**src/rtl/tdc_record_uart_if.sv**
```systemverilog
`default_nettype none
// ============================================================================
//  Module      : tdc_record_uart_if
//  Description : Record capture bus from the CAN TDC measurement block.
//                The master drives a 27-bit record and its capture strobe.
//                The slave (tdc_record_uart) samples both signals.
//  Revision    : 1.0  initial release
// ============================================================================
interface tdc_record_uart_if;
    logic [26:0] in_data;
    logic        write_request;

    modport master (output in_data, output write_request);
    modport slave  (input  in_data, input  write_request);
endinterface
`default_nettype wire

```
**src/rtl/tdc_record_uart.sv**
```systemverilog
`default_nettype none
// ============================================================================
//  Module      : tdc_record_uart
//  Description : Buffers 27-bit TDC records in a FIFO and streams each record
//                to the host as a framed UART 8N1 packet.
//                Packet bytes: SYNC_BYTE, {5'b0,d[26:24]}, d[23:16], d[15:8],
//                d[7:0].
//                Optional macro TDC_UART_CHECKSUM_EN appends a sixth byte,
//                the XOR of bytes 1..4.
//  Revision    : 1.0  initial release
// ============================================================================
module tdc_record_uart #(
    parameter int         ADDR_W    = 4,
    parameter int         BAUD_DIV  = 434,
    parameter logic [7:0] SYNC_BYTE = 8'hA5
) (
    input  logic             CLK,
    input  logic             RST_N,
    tdc_record_uart_if.slave rec,
    input  logic             clear_overflow,
    output logic             uart_tx,
    output logic             busy,
    output logic [ADDR_W:0]  fifo_level,
    output logic             overflow,
    output logic [7:0]       drop_count
);

    localparam int                 C_DEPTH    = 1 << ADDR_W;
    localparam int                 C_TMR_W    = (BAUD_DIV > 1) ? $clog2(BAUD_DIV) : 1;
    localparam logic [C_TMR_W-1:0] C_TMR_LAST = C_TMR_W'(BAUD_DIV - 1);
`ifdef TDC_UART_CHECKSUM_EN
    localparam logic [2:0]         C_LAST_BYTE = 3'd5;
`else
    localparam logic [2:0]         C_LAST_BYTE = 3'd4;
`endif

    typedef enum logic [1:0] {
        S_IDLE  = 2'd0,
        S_START = 2'd1,
        S_DATA  = 2'd2,
        S_STOP  = 2'd3
    } state_t;

    // Capture side
    logic               r_wr_prev;
    logic [26:0]        r_mem [C_DEPTH];
    logic [ADDR_W:0]    r_wptr;
    logic [ADDR_W:0]    r_rptr;
    logic               r_overflow;
    logic [7:0]         r_drop_count;
    logic               w_push_edge;
    logic               w_push;
    logic               w_drop;
    logic               w_empty;
    logic               w_full;

    // Transmit side
    state_t             r_state;
    state_t             w_state_nxt;
    logic [26:0]        r_shadow;
    logic [C_TMR_W-1:0] r_tmr;
    logic [C_TMR_W-1:0] w_tmr_nxt;
    logic [2:0]         r_bit_idx;
    logic [2:0]         w_bit_nxt;
    logic [2:0]         r_byte_idx;
    logic [2:0]         w_byte_nxt;
    logic               r_uart_tx;
    logic               w_tx_nxt;
    logic               w_pop;
    logic               w_tmr_done;
    logic [7:0]         w_cur_byte;
`ifdef TDC_UART_CHECKSUM_EN
    logic [7:0]         w_checksum;
`endif

    assign w_push_edge = rec.write_request & ~r_wr_prev;
    assign w_empty     = (r_wptr == r_rptr);
    assign w_full      = (r_wptr[ADDR_W] != r_rptr[ADDR_W]) &&
                         (r_wptr[ADDR_W-1:0] == r_rptr[ADDR_W-1:0]);
    // A full FIFO still accepts a record when a slot frees in the same cycle
    assign w_push      = w_push_edge & (~w_full | w_pop);
    assign w_drop      = w_push_edge & ~w_push;
    assign w_tmr_done  = (r_tmr == C_TMR_LAST);

    // Previous strobe level, so a held strobe yields exactly one push
    always_ff @(posedge CLK or negedge RST_N) begin
        if (!RST_N) r_wr_prev <= 1'b0;
        else        r_wr_prev <= rec.write_request;
    end

    // Record storage; validity is defined by the pointers, so no reset needed
    always_ff @(posedge CLK) begin
        if (w_push) r_mem[r_wptr[ADDR_W-1:0]] <= rec.in_data;
    end

    // Wrap-around read/write pointers with an extra MSB for full/empty
    always_ff @(posedge CLK or negedge RST_N) begin
        if (!RST_N) begin
            r_wptr <= '0;
            r_rptr <= '0;
        end else begin
            if (w_push) r_wptr <= r_wptr + (ADDR_W+1)'(1);
            if (w_pop)  r_rptr <= r_rptr + (ADDR_W+1)'(1);
        end
    end

    // Sticky overflow flag and saturating drop counter; clear has priority
    always_ff @(posedge CLK or negedge RST_N) begin
        if (!RST_N) begin
            r_overflow   <= 1'b0;
            r_drop_count <= 8'd0;
        end else if (clear_overflow) begin
            r_overflow   <= 1'b0;
            r_drop_count <= 8'd0;
        end else if (w_drop) begin
            r_overflow <= 1'b1;
            if (r_drop_count != 8'hFF) r_drop_count <= r_drop_count + 8'd1;
        end
    end

    // Shadow copy of the record being transmitted, loaded on pop
    always_ff @(posedge CLK or negedge RST_N) begin
        if (!RST_N)     r_shadow <= '0;
        else if (w_pop) r_shadow <= r_mem[r_rptr[ADDR_W-1:0]];
    end

`ifdef TDC_UART_CHECKSUM_EN
    assign w_checksum = {5'b0, r_shadow[26:24]} ^ r_shadow[23:16] ^
                        r_shadow[15:8] ^ r_shadow[7:0];
`endif

    // Select the packet byte currently being serialised
    always_comb begin
        w_cur_byte = SYNC_BYTE;
        case (r_byte_idx)
            3'd0:    w_cur_byte = SYNC_BYTE;
            3'd1:    w_cur_byte = {5'b0, r_shadow[26:24]};
            3'd2:    w_cur_byte = r_shadow[23:16];
            3'd3:    w_cur_byte = r_shadow[15:8];
            3'd4:    w_cur_byte = r_shadow[7:0];
`ifdef TDC_UART_CHECKSUM_EN
            3'd5:    w_cur_byte = w_checksum;
`endif
            default: w_cur_byte = SYNC_BYTE;
        endcase
    end

    // TX state register plus bit timer, indices and a glitch-free line driver
    always_ff @(posedge CLK or negedge RST_N) begin
        if (!RST_N) begin
            r_state    <= S_IDLE;
            r_tmr      <= '0;
            r_bit_idx  <= 3'd0;
            r_byte_idx <= 3'd0;
            r_uart_tx  <= 1'b1;
        end else begin
            r_state    <= w_state_nxt;
            r_tmr      <= w_tmr_nxt;
            r_bit_idx  <= w_bit_nxt;
            r_byte_idx <= w_byte_nxt;
            r_uart_tx  <= w_tx_nxt;
        end
    end

    // TX next-state, pop request and next line level
    always_comb begin
        w_state_nxt = r_state;
        w_tmr_nxt   = r_tmr + C_TMR_W'(1);
        w_bit_nxt   = r_bit_idx;
        w_byte_nxt  = r_byte_idx;
        w_pop       = 1'b0;
        w_tx_nxt    = 1'b1;
        case (r_state)
            S_IDLE: begin
                w_tmr_nxt = '0;
                if (!w_empty) begin
                    w_pop       = 1'b1;
                    w_byte_nxt  = 3'd0;
                    w_state_nxt = S_START;
                end
            end
            S_START: begin
                if (w_tmr_done) begin
                    w_tmr_nxt   = '0;
                    w_bit_nxt   = 3'd0;
                    w_state_nxt = S_DATA;
                end
            end
            S_DATA: begin
                if (w_tmr_done) begin
                    w_tmr_nxt = '0;
                    if (r_bit_idx == 3'd7) w_state_nxt = S_STOP;
                    else                   w_bit_nxt   = r_bit_idx + 3'd1;
                end
            end
            S_STOP: begin
                if (w_tmr_done) begin
                    w_tmr_nxt = '0;
                    if (r_byte_idx == C_LAST_BYTE) begin
                        w_state_nxt = S_IDLE;
                    end else begin
                        w_byte_nxt  = r_byte_idx + 3'd1;
                        w_state_nxt = S_START;
                    end
                end
            end
            default: w_state_nxt = S_IDLE;
        endcase
        // Byte index is stable across START->DATA and DATA->DATA transitions
        case (w_state_nxt)
            S_START: w_tx_nxt = 1'b0;
            S_DATA:  w_tx_nxt = w_cur_byte[w_bit_nxt];
            default: w_tx_nxt = 1'b1;
        endcase
    end

    assign uart_tx    = r_uart_tx;
    assign busy       = (r_state != S_IDLE) | w_pop;
    assign fifo_level = r_wptr - r_rptr;
    assign overflow   = r_overflow;
    assign drop_count = r_drop_count;

endmodule
`default_nettype wire

```
**src/flat_wrapper.sv**
```systemverilog
// flat-port wrapper written by rule: the top's interface ports become plain ports
module tdc_record_uart_flat 
#(
    parameter int         ADDR_W    = 4,
    parameter int         BAUD_DIV  = 434,
    parameter logic [7:0] SYNC_BYTE = 8'hA5
)
  (CLK, RST_N, clear_overflow, uart_tx, busy, fifo_level, overflow, drop_count, rec_in_data, rec_write_request);
  tdc_record_uart_if rec_i ();
  input  logic CLK;
  input  logic RST_N;
  input  logic clear_overflow;
  output logic uart_tx;
  output logic busy;
  output logic [ADDR_W:0] fifo_level;
  output logic overflow;
  output logic [7:0] drop_count;
  input wire logic [$bits(rec_i.in_data)-1:0] rec_in_data;
  input wire logic [$bits(rec_i.write_request)-1:0] rec_write_request;
  assign rec_i.in_data = rec_in_data;
  assign rec_i.write_request = rec_write_request;
  tdc_record_uart #(.ADDR_W(ADDR_W), .BAUD_DIV(BAUD_DIV), .SYNC_BYTE(SYNC_BYTE)) u_core (.CLK(CLK), .RST_N(RST_N), .rec(rec_i), .clear_overflow(clear_overflow), .uart_tx(uart_tx), .busy(busy), .fifo_level(fifo_level), .overflow(overflow), .drop_count(drop_count));
endmodule
```
**config.mk**
```make
export PLATFORM = asap7
export DESIGN_NAME = tdc_record_uart_flat
export DESIGN_NICKNAME = d
export VERILOG_FILES = /design/src/rtl/tdc_record_uart_if.sv /design/src/rtl/tdc_record_uart.sv /design/src/flat_wrapper.sv
export SDC_FILE = /design/constraint.sdc
export NUM_CORES = 1
export LEC_CHECK = 0
export BUFFER_PORTS_ARGS = -buffer_cell BUFx4_ASAP7_75t_R
export CELL_PAD_IN_SITES_DETAIL_PLACEMENT = 0
export CELL_PAD_IN_SITES_GLOBAL_PLACEMENT = 2
export CORE_MARGIN = 1.2
export CORE_UTILIZATION = 46
export CORNER = TC
export DETAILED_ROUTE_END_ITERATION = 16
export GPL_TIMING_DRIVEN = 0
export PLACE_DENSITY = 0.84
export SLEW_MARGIN = 10
export SYNTH_ARGS = -nofsm -noshare
export SYNTH_HDL_FRONTEND = slang
export SYNTH_SLANG_ARGS = --single-unit
```
**constraint.sdc**
```tcl
# times in ps, capacitances in fF
create_clock -name CLK -period 970 [get_ports CLK]
set_clock_uncertainty 5 [all_clocks]
set_input_delay 194 -clock CLK [delete_from_list [all_inputs] [get_ports CLK]]
set_output_delay 194 -clock CLK [all_outputs]
set_load 5 [all_outputs]
```
# After elaboration in Yosys (flattened, before gate mapping)
# Memory sizes are Yosys's and may differ from the RTL's. A register that Yosys moved wholly into a read port is not among the register bits.
# Index checks and enable logic that the tools add are counted.
# Widths: inputs -> output; s select.
# classes
n_addsub	7
n_lt_le_gt_ge	1
n_eq_ne	18
n_bitwise	8
muxes	30
n_reduce_logical	10
# ops
operator	count
$pmux 8 s4	1
$mux 8	3
$mux 3	6
$pmux 9 s2	1
$pmux 3 s2	2
$add 5x1->5 const B	2
$mux 2	5
$add 9x1->9 const B	1
$eq 9x9->1 const B	1
$mux 9	1
$add 8x1->8 const B	1
$mux 1	8
$ne 8x8->1 const B	1
$pmux 2 s4	1
$reduce_bool 2->1	4
$add 3x1->3 const B	2
$eq 2x2->1 const B	3
$eq 3x2->1 const B	2
$eq 3x3->1 const B	2
$eq 5x5->1	1
$sub 5x5->5	1
$eq 2x1->1 const B	2
$eq 4x4->1	1
$lt 3x4->1 const B	1
other kinds (15)	21
# totals
output_inout_bits	16
wordCells	85
ram_bits	432
memories	1
inputBits	31
reg_bits	38
# mem_list
memory	words	width	read_ports	rd_ports_with_merged_regs	write_ports	line_no	rtl
u_core.r_mem	16	27	1	1	1	tdc_record_uart.sv:46	logic [26:0] r_mem [C_DEPTH];

# Logic depth before layout (Yosys ltp)
# Gate-level depths: netlist of run 1.
# logic_depth
depth_word	9
mapped_depth	11
depth_no_buf	7

# Worst setup path before layout of run 1
# No wires, ideal clock.
# synth_timing
path_type	register to output
from	reg u_core.r_rptr[0]
to	out fifo_level[4]
arrival_time_ps	351.8
stages_incl_launch_ff	11
slack_ps	419.2
path_cell_list	DFFASRHQNx1 > BUFx2 > INVx1 > BUFx2 > BUFx2 > AND2x2 > FAx1 > FAx1 > INVx1 > FAx1 > XNOR2x2
# synth_between
elab_chain_cells	1
# synth_lines
element	line_no	rtl
from (decl)	tdc_record_uart.sv:48	logic [ADDR_W:0] r_rptr;
from (signal assigned)	tdc_record_uart.sv:103	if (w_pop) r_rptr <= r_rptr + (ADDR_W+1)'(1);
$sub 5x5->5	tdc_record_uart.sv:219	assign fifo_level = r_wptr - r_rptr;
to (decl)	flat_wrapper.sv:15	output logic [ADDR_W:0] fifo_level;
# Every way passes these cells.

# Worst setup path after layout of run 1
# Ends and elaborated chain as after synthesis.

==> flow_summary.yaml, run 1 <==
run_status:
  outcome: "completed"
placed_design:
  place_hpwl_um: 6780
  globalplace.congestion: 0.579
  dpl-instance-area_um2: 365
  pre_cts_ws_ps: 338
  port-buffer-count: 46
  numPlacedInstances: 3004
detailed_routing:
  via_count: 23400
  detail_route.wirelength_um: 8530
  m4RoutedLength_um: 644
  wl_m2_um: 3520
  pre_repair_dr_iteration_count: 4
  detail-route-antenna-nets: 0
  highest_layer: "M5"
  post_drt_via_cell_ratio: 7.67
  m3RoutedLength_um: 4250
  drt-wirelength-per-cell_um: 2.79
  first_iter_violations: 544
  post-route-drc-count: 0
finish:
  design.final.nets: 2816
  area_growth_pct: 8.15
  final_util_pct: 50.4
  stdcell_area_um2: 379
  insertedDiodeCount: 0
  final_common_cell: "DFFHQNx1_ASAP7_75t_R"
  final_cell_mix: "432 x DFFHQNx1_ASAP7_75t_R, 419 x AO21x1_ASAP7_75t_R, 358 x NOR2x1_ASAP7_75t_R"
  drive_gt1_share_pct: 33.4
  final_cells: 3058
logic_synthesis:
  ys_types: 42
  synth-seq-cells: 497
  mappedNetlistArea_um2: 350
  synth.largest_area_cell: "DFFHQNx1_ASAP7_75t_R"
  yosysSeqAreaShare_pct: 43.0
  syn_inst: 2641
  yosys_warnings: 1
  avgSynthCellArea_um2: 0.133
  synth_largest_type_area_fraction_pct: 36.0
  synth.area.top_cells: "DFFHQNx1_ASAP7_75t_R 36%, AO21x1_ASAP7_75t_R 10%, NOR2x1_ASAP7_75t_R 8.9%, DFFASRHQNx1_ASAP7_75t_R 7.0%, OA211x2_ASAP7_75t_R 5.5%"
worst_setup_path:
  crit_path_end_kind: "primary output"
  timing.setup.critical_path_class: "flip-flop to primary output"
  critical_path_required_ps: 771
  timing.critical_path.fanout_max: 10
  worst-r2r-cell-count: 10
  crit_path_start: "u_core.r_rptr[0]$_DFFE_PN0P_"
  arrival_ps: 538
  startpoint_types: "flip-flop"
  worstReg2RegStart: "u_core.r_wptr[1]$_DFFE_PN0P_"
  reg2reg_slack_ps: 545
  worst_setup_path_endpoint: "fifo_level[4]"
  worstReg2RegEnd: "u_core.r_mem[14][20]$_DFFE_PP_"
sta:
  report.final.slew_viol_count: 0
  slew-limit-headroom_pct: 38.7
  max_freq_mhz: 1360
  report.final.setup_viol: 0
  final.period_utilization_pct: 76.0
  hold_viol: 0
  layout_min_cycle_time_ps: 737
  layout_setup_ws_ps: 233
  rsz0062_at_grt: "no"
  worstMarginPinSlew_ps: 196
  min_hold_slack_ps: 52.1
  final.setup.tns_ps: 0
die:
  dieWidth_um: 30.0
  pin_count: 47
  floorplan.rows: 101
  die_h_um: 30.0
  fp.coreArea_um2: 751
  floorplan.initialDensity_pct: 46.6
  die-area_um2: 899
power_and_ir_drop:
  leakagePower_nw: 357
  ir_worst_vdd_mv: 2.28
  power-per-cell-area_nw_per_um2: 7040
  total_power_mw: 2.67
clock_network:
  clock_tree.buffer_depth: 3
  tritoncts_clock_tree: "done"
  ctsHtreeMaxLevel: 1
  cts_setup_buffers: 0
  count_of_hold_buffers_inserted_by_post_cts_repair: 0
  clk_pin_slew_worst_paths_ps: 18
  ctsRootBufferMaster: "BUFx8_ASAP7_75t_R"
  cts.sinks: 497
  cts_buffers: 29
  clk-insertion-delay-late_ps: 104
  cts-resized-gates: 0
global_routing:
  grt_start_max_net_pins: 66
  number_of_global_route_vias_before_repair: 21200
  grt_usage_pct: 11.2
  grt_total_ovfl: 0
  grt_first_pass_wirelength_um: 12500
worst_hold_path:
  worstHoldPathType: "flip-flop to flip-flop"
job:
  drv.max_cap_violation_count: 0
per-layer routing:
| layer | global-route usage (%) | vias to the layer above |
|---|---|---|
| M7 | 0 | - |
| M1 | - | 8986 |
| M6 | 0 | 0 |
| M3 | 23.9 | 1165 |
| M5 | 1.28 | 0 |
| M2 | 27.3 | 13200 |
| M4 | 1.55 | 102 |
cells in the mapped netlist:
cell                     number
BUFx12f_ASAP7_75t_R          26
AOI211x1_ASAP7_75t_R          3
OA21x2_ASAP7_75t_R           68
AND4x1_ASAP7_75t_R            4
DFFASRHQNx1_ASAP7_75t_R      65
AO211x2_ASAP7_75t_R           1
AND2x4_ASAP7_75t_R            2
AOI21x1_ASAP7_75t_R          31
OR2x2_ASAP7_75t_R            63
XNOR2x1_ASAP7_75t_R           1
AO221x1_ASAP7_75t_R           1
OR4x1_ASAP7_75t_R             5
NOR3x2_ASAP7_75t_R            2
BUFx3_ASAP7_75t_R            24
AND2x2_ASAP7_75t_R          170
FAx1_ASAP7_75t_R              3
AO32x1_ASAP7_75t_R            3
AND4x2_ASAP7_75t_R            1
OAI21x1_ASAP7_75t_R          30
AO21x1_ASAP7_75t_R          419
NOR2x1_ASAP7_75t_R          358
INVx2_ASAP7_75t_R             1
BUFx6f_ASAP7_75t_R           34
BUFx4f_ASAP7_75t_R           16
TIEHIx1_ASAP7_75t_R           1
NAND2x1_ASAP7_75t_R         148
OA22x2_ASAP7_75t_R            4
DFFHQNx1_ASAP7_75t_R        432
AND3x1_ASAP7_75t_R           80
BUFx2_ASAP7_75t_R           128
XNOR2x2_ASAP7_75t_R          11
NAND3x1_ASAP7_75t_R           4
AND5x1_ASAP7_75t_R            2
OA211x2_ASAP7_75t_R         165
XOR2x2_ASAP7_75t_R            6
OR3x1_ASAP7_75t_R            64
AO21x2_ASAP7_75t_R          110
NAND2x2_ASAP7_75t_R           4
NOR3x1_ASAP7_75t_R            2
OR5x1_ASAP7_75t_R             4
INVx1_ASAP7_75t_R           144
OAI22x1_ASAP7_75t_R           1
worst max-delay path: stages (launching register included):
cell and delay, ps:
DFFASRHQNx1_ASAP7_75t_R 81, BUFx2_ASAP7_75t_R 44, INVx1_ASAP7_75t_R 20, BUFx2_ASAP7_75t_R 40, BUFx2_ASAP7_75t_R 43, AND2x2_ASAP7_75t_R 27
FAx1_ASAP7_75t_R 22, FAx1_ASAP7_75t_R 31, INVx1_ASAP7_75t_R 19, FAx1_ASAP7_75t_R 26, XNOR2x2_ASAP7_75t_R 44, BUFx4_ASAP7_75t_R 31
layout make-up:
cell class | count | area, µm²
buffer | 228 | 25.1
clock buffer | 45 | 12.9
clock inverter | 9 | 0.773
fill | 3864 | 372
inverter | 145 | 6.36
multi-input combinational | 1770 | 168
sequential | 497 | 151
tap | 253 | 7.38
tie | 65 | 2.84
timing repair buffer | 46 | 4.69
power by group:
group / internal, mW / switching, mW
registers: 1.08 / 0.190
logic: 0.556 / 0.325
clock network: 0.287 / 0.224
state kept, by name, indices dropped and copies added (netlist names):
register,count
u_core.r_mem,432
u_core.r_rptr,5
u_core.r_shadow,27
u_core.r_tmr,9
u_core.drop_count,8
u_core.overflow,1
u_core.r_bit_idx,3
u_core.uart_tx,1
u_core.r_state,2
u_core.r_wr_prev,1
u_core.r_wptr,5
u_core.r_byte_idx,3
cell families after synthesis:
group	after synthesis	share of synthesized area (%)
xor+xnor	18	0.829
flops	497	43.0
simple gates	913	23.2
fa+ha+maj	3	0.175
buf+inv	373	8.98
compound gates	836	23.7
other cells	1	0.0125
worst min-delay path by stage:
stage | start | endpoint | slack, ps | cells past startpoint
final | u_core.r_shadow[26]$_DFFE_PN0P_ | u_core.r_shadow[26]$_DFFE_PN0P_ | 52 | 1
after global placement | u_core.r_shadow[24]$_DFFE_PN0P_ | u_core.r_shadow[24]$_DFFE_PN0P_ | 53 | 1
after CTS | u_core.r_shadow[24]$_DFFE_PN0P_ | u_core.r_shadow[24]$_DFFE_PN0P_ | 52 | 1
after detailed placement | u_core.r_shadow[24]$_DFFE_PN0P_ | u_core.r_shadow[24]$_DFFE_PN0P_ | 53 | 1
after floorplan | u_core.r_shadow[13]$_DFFE_PN0P_ | u_core.r_shadow[13]$_DFFE_PN0P_ | 50 | 1
after global routing | u_core.r_shadow[24]$_DFFE_PN0P_ | u_core.r_shadow[24]$_DFFE_PN0P_ | 54 | 1
No activity file was read; power rests on OpenSTA's default activity.
==> inputs of run 2 (changes only) <==
ABC_AREA = 1   (was default)
CORE_UTILIZATION = 42   (was 46)
PLACE_DENSITY = 0.79   (was 0.84)
clock period = 760 ps   (was 970 ps; I/O delays follow)
==> run 2 against run 1 <==
Compared with the run above:
- cell area increased by 6.4%
- synthesized area rose by 6.6%
- sequential power increased by 23%
- largest cell class unchanged
- clock power increased by 35%
==> flow_summary.yaml, run 2 <==
worst_setup_path:
  path_depth: 10
  crit_family: "buffers and inverters"
  worst-r2r-cell-count: 9
  timing.setup.critical_path_class: "flip-flop to primary output"
  timing.critical_path.fanout_max: 10
  critical_path_required_ps: 603
  startpoint_types: "flip-flop"
  crit_path_cell_trace: "BUFx2 -> BUFx2 -> BUFx2 -> NOR2x1 -> FAx1 -> FAx1 -> INVx1 -> FAx1 -> XOR2x2 -> BUFx4"
  arrival_ps: 555
  cp_slowest_cell: "DFFASRHQNx1_ASAP7_75t_R"
  cp.buffers_inverters: 5
  worst_path_largest_cell_delay_ps: 85
  crit_path_end_kind: "primary output"
detailed_routing:
  drt-wirelength-per-cell_um: 3.78
  via_count: 29700
  detail_route.wirelength_um: 13000
  post-route-drc-count: 0
  pre_repair_dr_iteration_count: 4
  first_iter_violations: 655
  post_drt_via_cell_ratio: 8.61
  detail-route-antenna-nets: 0
power_and_ir_drop:
  p_int_mw: 2.27
  net_switching_power_mw: 1.21
  power.share.switching_pct: 34.8
  total_power_mw: 3.48
  clock_power_share_pct: 19.8
  logic_pwr_share_pct: 35.5
  leakagePower_nw: 356
  pwr-share-seq_pct: 44.7
  power-per-cell-area_nw_per_um2: 8630
  ir_worst_vdd_mv: 3.79
finish:
  drive_gt1_share_pct: 17.2
  final_common_cell: "AO21x1_ASAP7_75t_R"
  register_area_um2: 151
  insertedDiodeCount: 0
  nFillCells: 4679
  design.final.nets: 3190
  final_cell_mix: "827 x AO21x1_ASAP7_75t_R, 483 x NAND2x1_ASAP7_75t_R, 432 x DFFHQNx1_ASAP7_75t_R"
  max_ffs_per_register: 432
  multi_input_comb_area_um2: 196
  area_growth_pct: 7.98
  stdcell_area_um2: 403
die:
  dieWidth_um: 32.2
  die-area_um2: 1040
  fp.coreArea_um2: 876
  floorplan.initialDensity_pct: 42.6
  die_h_um: 32.2
  pin_count: 47
  floorplan.rows: 109
logic_synthesis:
  yosysSeqAreaShare_pct: 40.4
  syn_inst: 3014
  mappedNetlistArea_um2: 373
  postSynth.topFlopCell: "DFFHQNx1_ASAP7_75t_R"
  synth.largest_area_cell: "DFFHQNx1_ASAP7_75t_R"
  synth_largest_type_area_fraction_pct: 33.8
  synth.area.top_cells: "DFFHQNx1_ASAP7_75t_R 34%, AO21x1_ASAP7_75t_R 19%, NAND2x1_ASAP7_75t_R 11%, OR3x1_ASAP7_75t_R 9.9%, DFFASRHQNx1_ASAP7_75t_R 6.6%"
  ys_top_cells_by_count: "827 x AO21x1_ASAP7_75t_R, 483 x NAND2x1_ASAP7_75t_R, 432 x DFFHQNx1_ASAP7_75t_R"
  avgSynthCellArea_um2: 0.124
  synth_most_common_cell: "AO21x1_ASAP7_75t_R"
  yosys_warnings: 1
  async_flop_share_pct: 13.1
  ys_types: 37
  synth-seq-cells: 497
clock_network:
  clock_tree.buffer_depth: 3
  cts_buffers: 30
  cts-resized-gates: 0
  ctsRootBufferMaster: "BUFx8_ASAP7_75t_R"
  ctsHtreeMaxLevel: 1
  count_of_hold_buffers_inserted_by_post_cts_repair: 0
  clk-insertion-delay-late_ps: 108
  clk_pin_slew_worst_paths_ps: 18
  cts.sinks: 497
  tritoncts_clock_tree: "done"
  cts_setup_buffers: 0
sta:
  layout_min_cycle_time_ps: 712
  final.setup.tns_ps: 0
  report.final.slew_viol_count: 0
  layout_setup_ws_ps: 47.9
  min_hold_slack_ps: 49.6
  final.period_utilization_pct: 93.7
  rsz0062_at_grt: "no"
  worstMarginPinSlew_ps: 231
  max_freq_mhz: 1400
  slew-limit-headroom_pct: 27.9
  report.final.setup_viol: 0
  hold_viol: 0
placed_design:
  port-buffer-count: 46
  pre_cts_ws_ps: 167
  globalplace.congestion: 0.632
  place_hpwl_um: 9590
  dpl-instance-area_um2: 389
global_routing:
  number_of_global_route_vias_before_repair: 24800
  grt_start_max_net_pins: 66
  grt_total_ovfl: 0
  grt_first_pass_wirelength_um: 17600
  grt_usage_pct: 14.5
worst_hold_path:
  worstHoldPathType: "primary input to flip-flop"
  whs_path_depth: 1
job:
  drv.max_cap_violation_count: 0
run_status:
  outcome: "completed"
==> run 2: path summary, 6_finish.rpt <==
kind / start / endpoint / slack, ps
min in group asynchronous: RST_N / u_core.drop_count[1]$_DFFE_PN0P_ / 53
worst max-delay path: u_core.r_rptr[0]$_DFFE_PN0P_ / fifo_level[4] / 48
worst max register to register: u_core.r_rptr[2]$_DFFE_PN0P_ / u_core.r_mem[10][0]$_DFFE_PP_ / 297
worst min-delay path: rec_write_request / u_core.r_wr_prev$_DFF_PN0_ / 50
max in group asynchronous: RST_N / u_core.uart_tx$_DFF_PN1_ / 578
worst min register to register: u_core.drop_count[5]$_DFFE_PN0P_ / u_core.drop_count[5]$_DFFE_PN0P_ / 52
==> run 2: layout make-up <==
type | count | area share, %
flip-flops and latches | 497 | 37.4
multi-input cells | 2118 | 48.6
inverters | 106 | 1.19
repair buffers | 46 | 1.16
clock inverters | 12 | 0.271
well taps | 273 | 1.98
plain buffers | 292 | 5.48
tie cells | 65 | 0.705
clock buffers | 44 | 3.29
==> run 2: stage by stage <==
step | instances | utilization, %
global placement | 3397 | 44.4
CTS | 3453 | 46.0
global route | 3453 | 46.0
floorplan | 3078 | -
detailed placement | 3397 | 44.4
finish | 3453 | 46.0
==> run 2: kinds of logic after synthesis <==
group	after synthesis	share of synthesized area (%)
AO/OA/AOI/OAI	1016	25.5
adder cells (fa/ha/maj)	3	0.164
other	1	0.0117
buffers and inverters	398	7.20
XOR/XNOR	20	0.867
AND/OR/NAND/NOR	1079	25.9
flip-flops	497	40.4
==> run 2: power groups by stage <==
stage,Sequential [mW],Combinational (mW),Clock [mW]
2_1_floorplan,1.54,1.02,0
3_3_place_gp,1.58,1.20,0
3_5_place_dp,1.58,1.21,0
4_1_cts,1.55,1.22,0.687
5_1_grt,1.57,1.28,0.710
6_report,1.56,1.23,0.690
==> run 2: routing by layer <==
metal,up-vias,track usage [%],routed length (µm)
M6,0,0,1
M5,2,1.74,231
M7,-,0,0
M4,139,4.80,1620
M1,10500,-,-
M2,17000,34.4,4900
M3,2113,29.5,6290
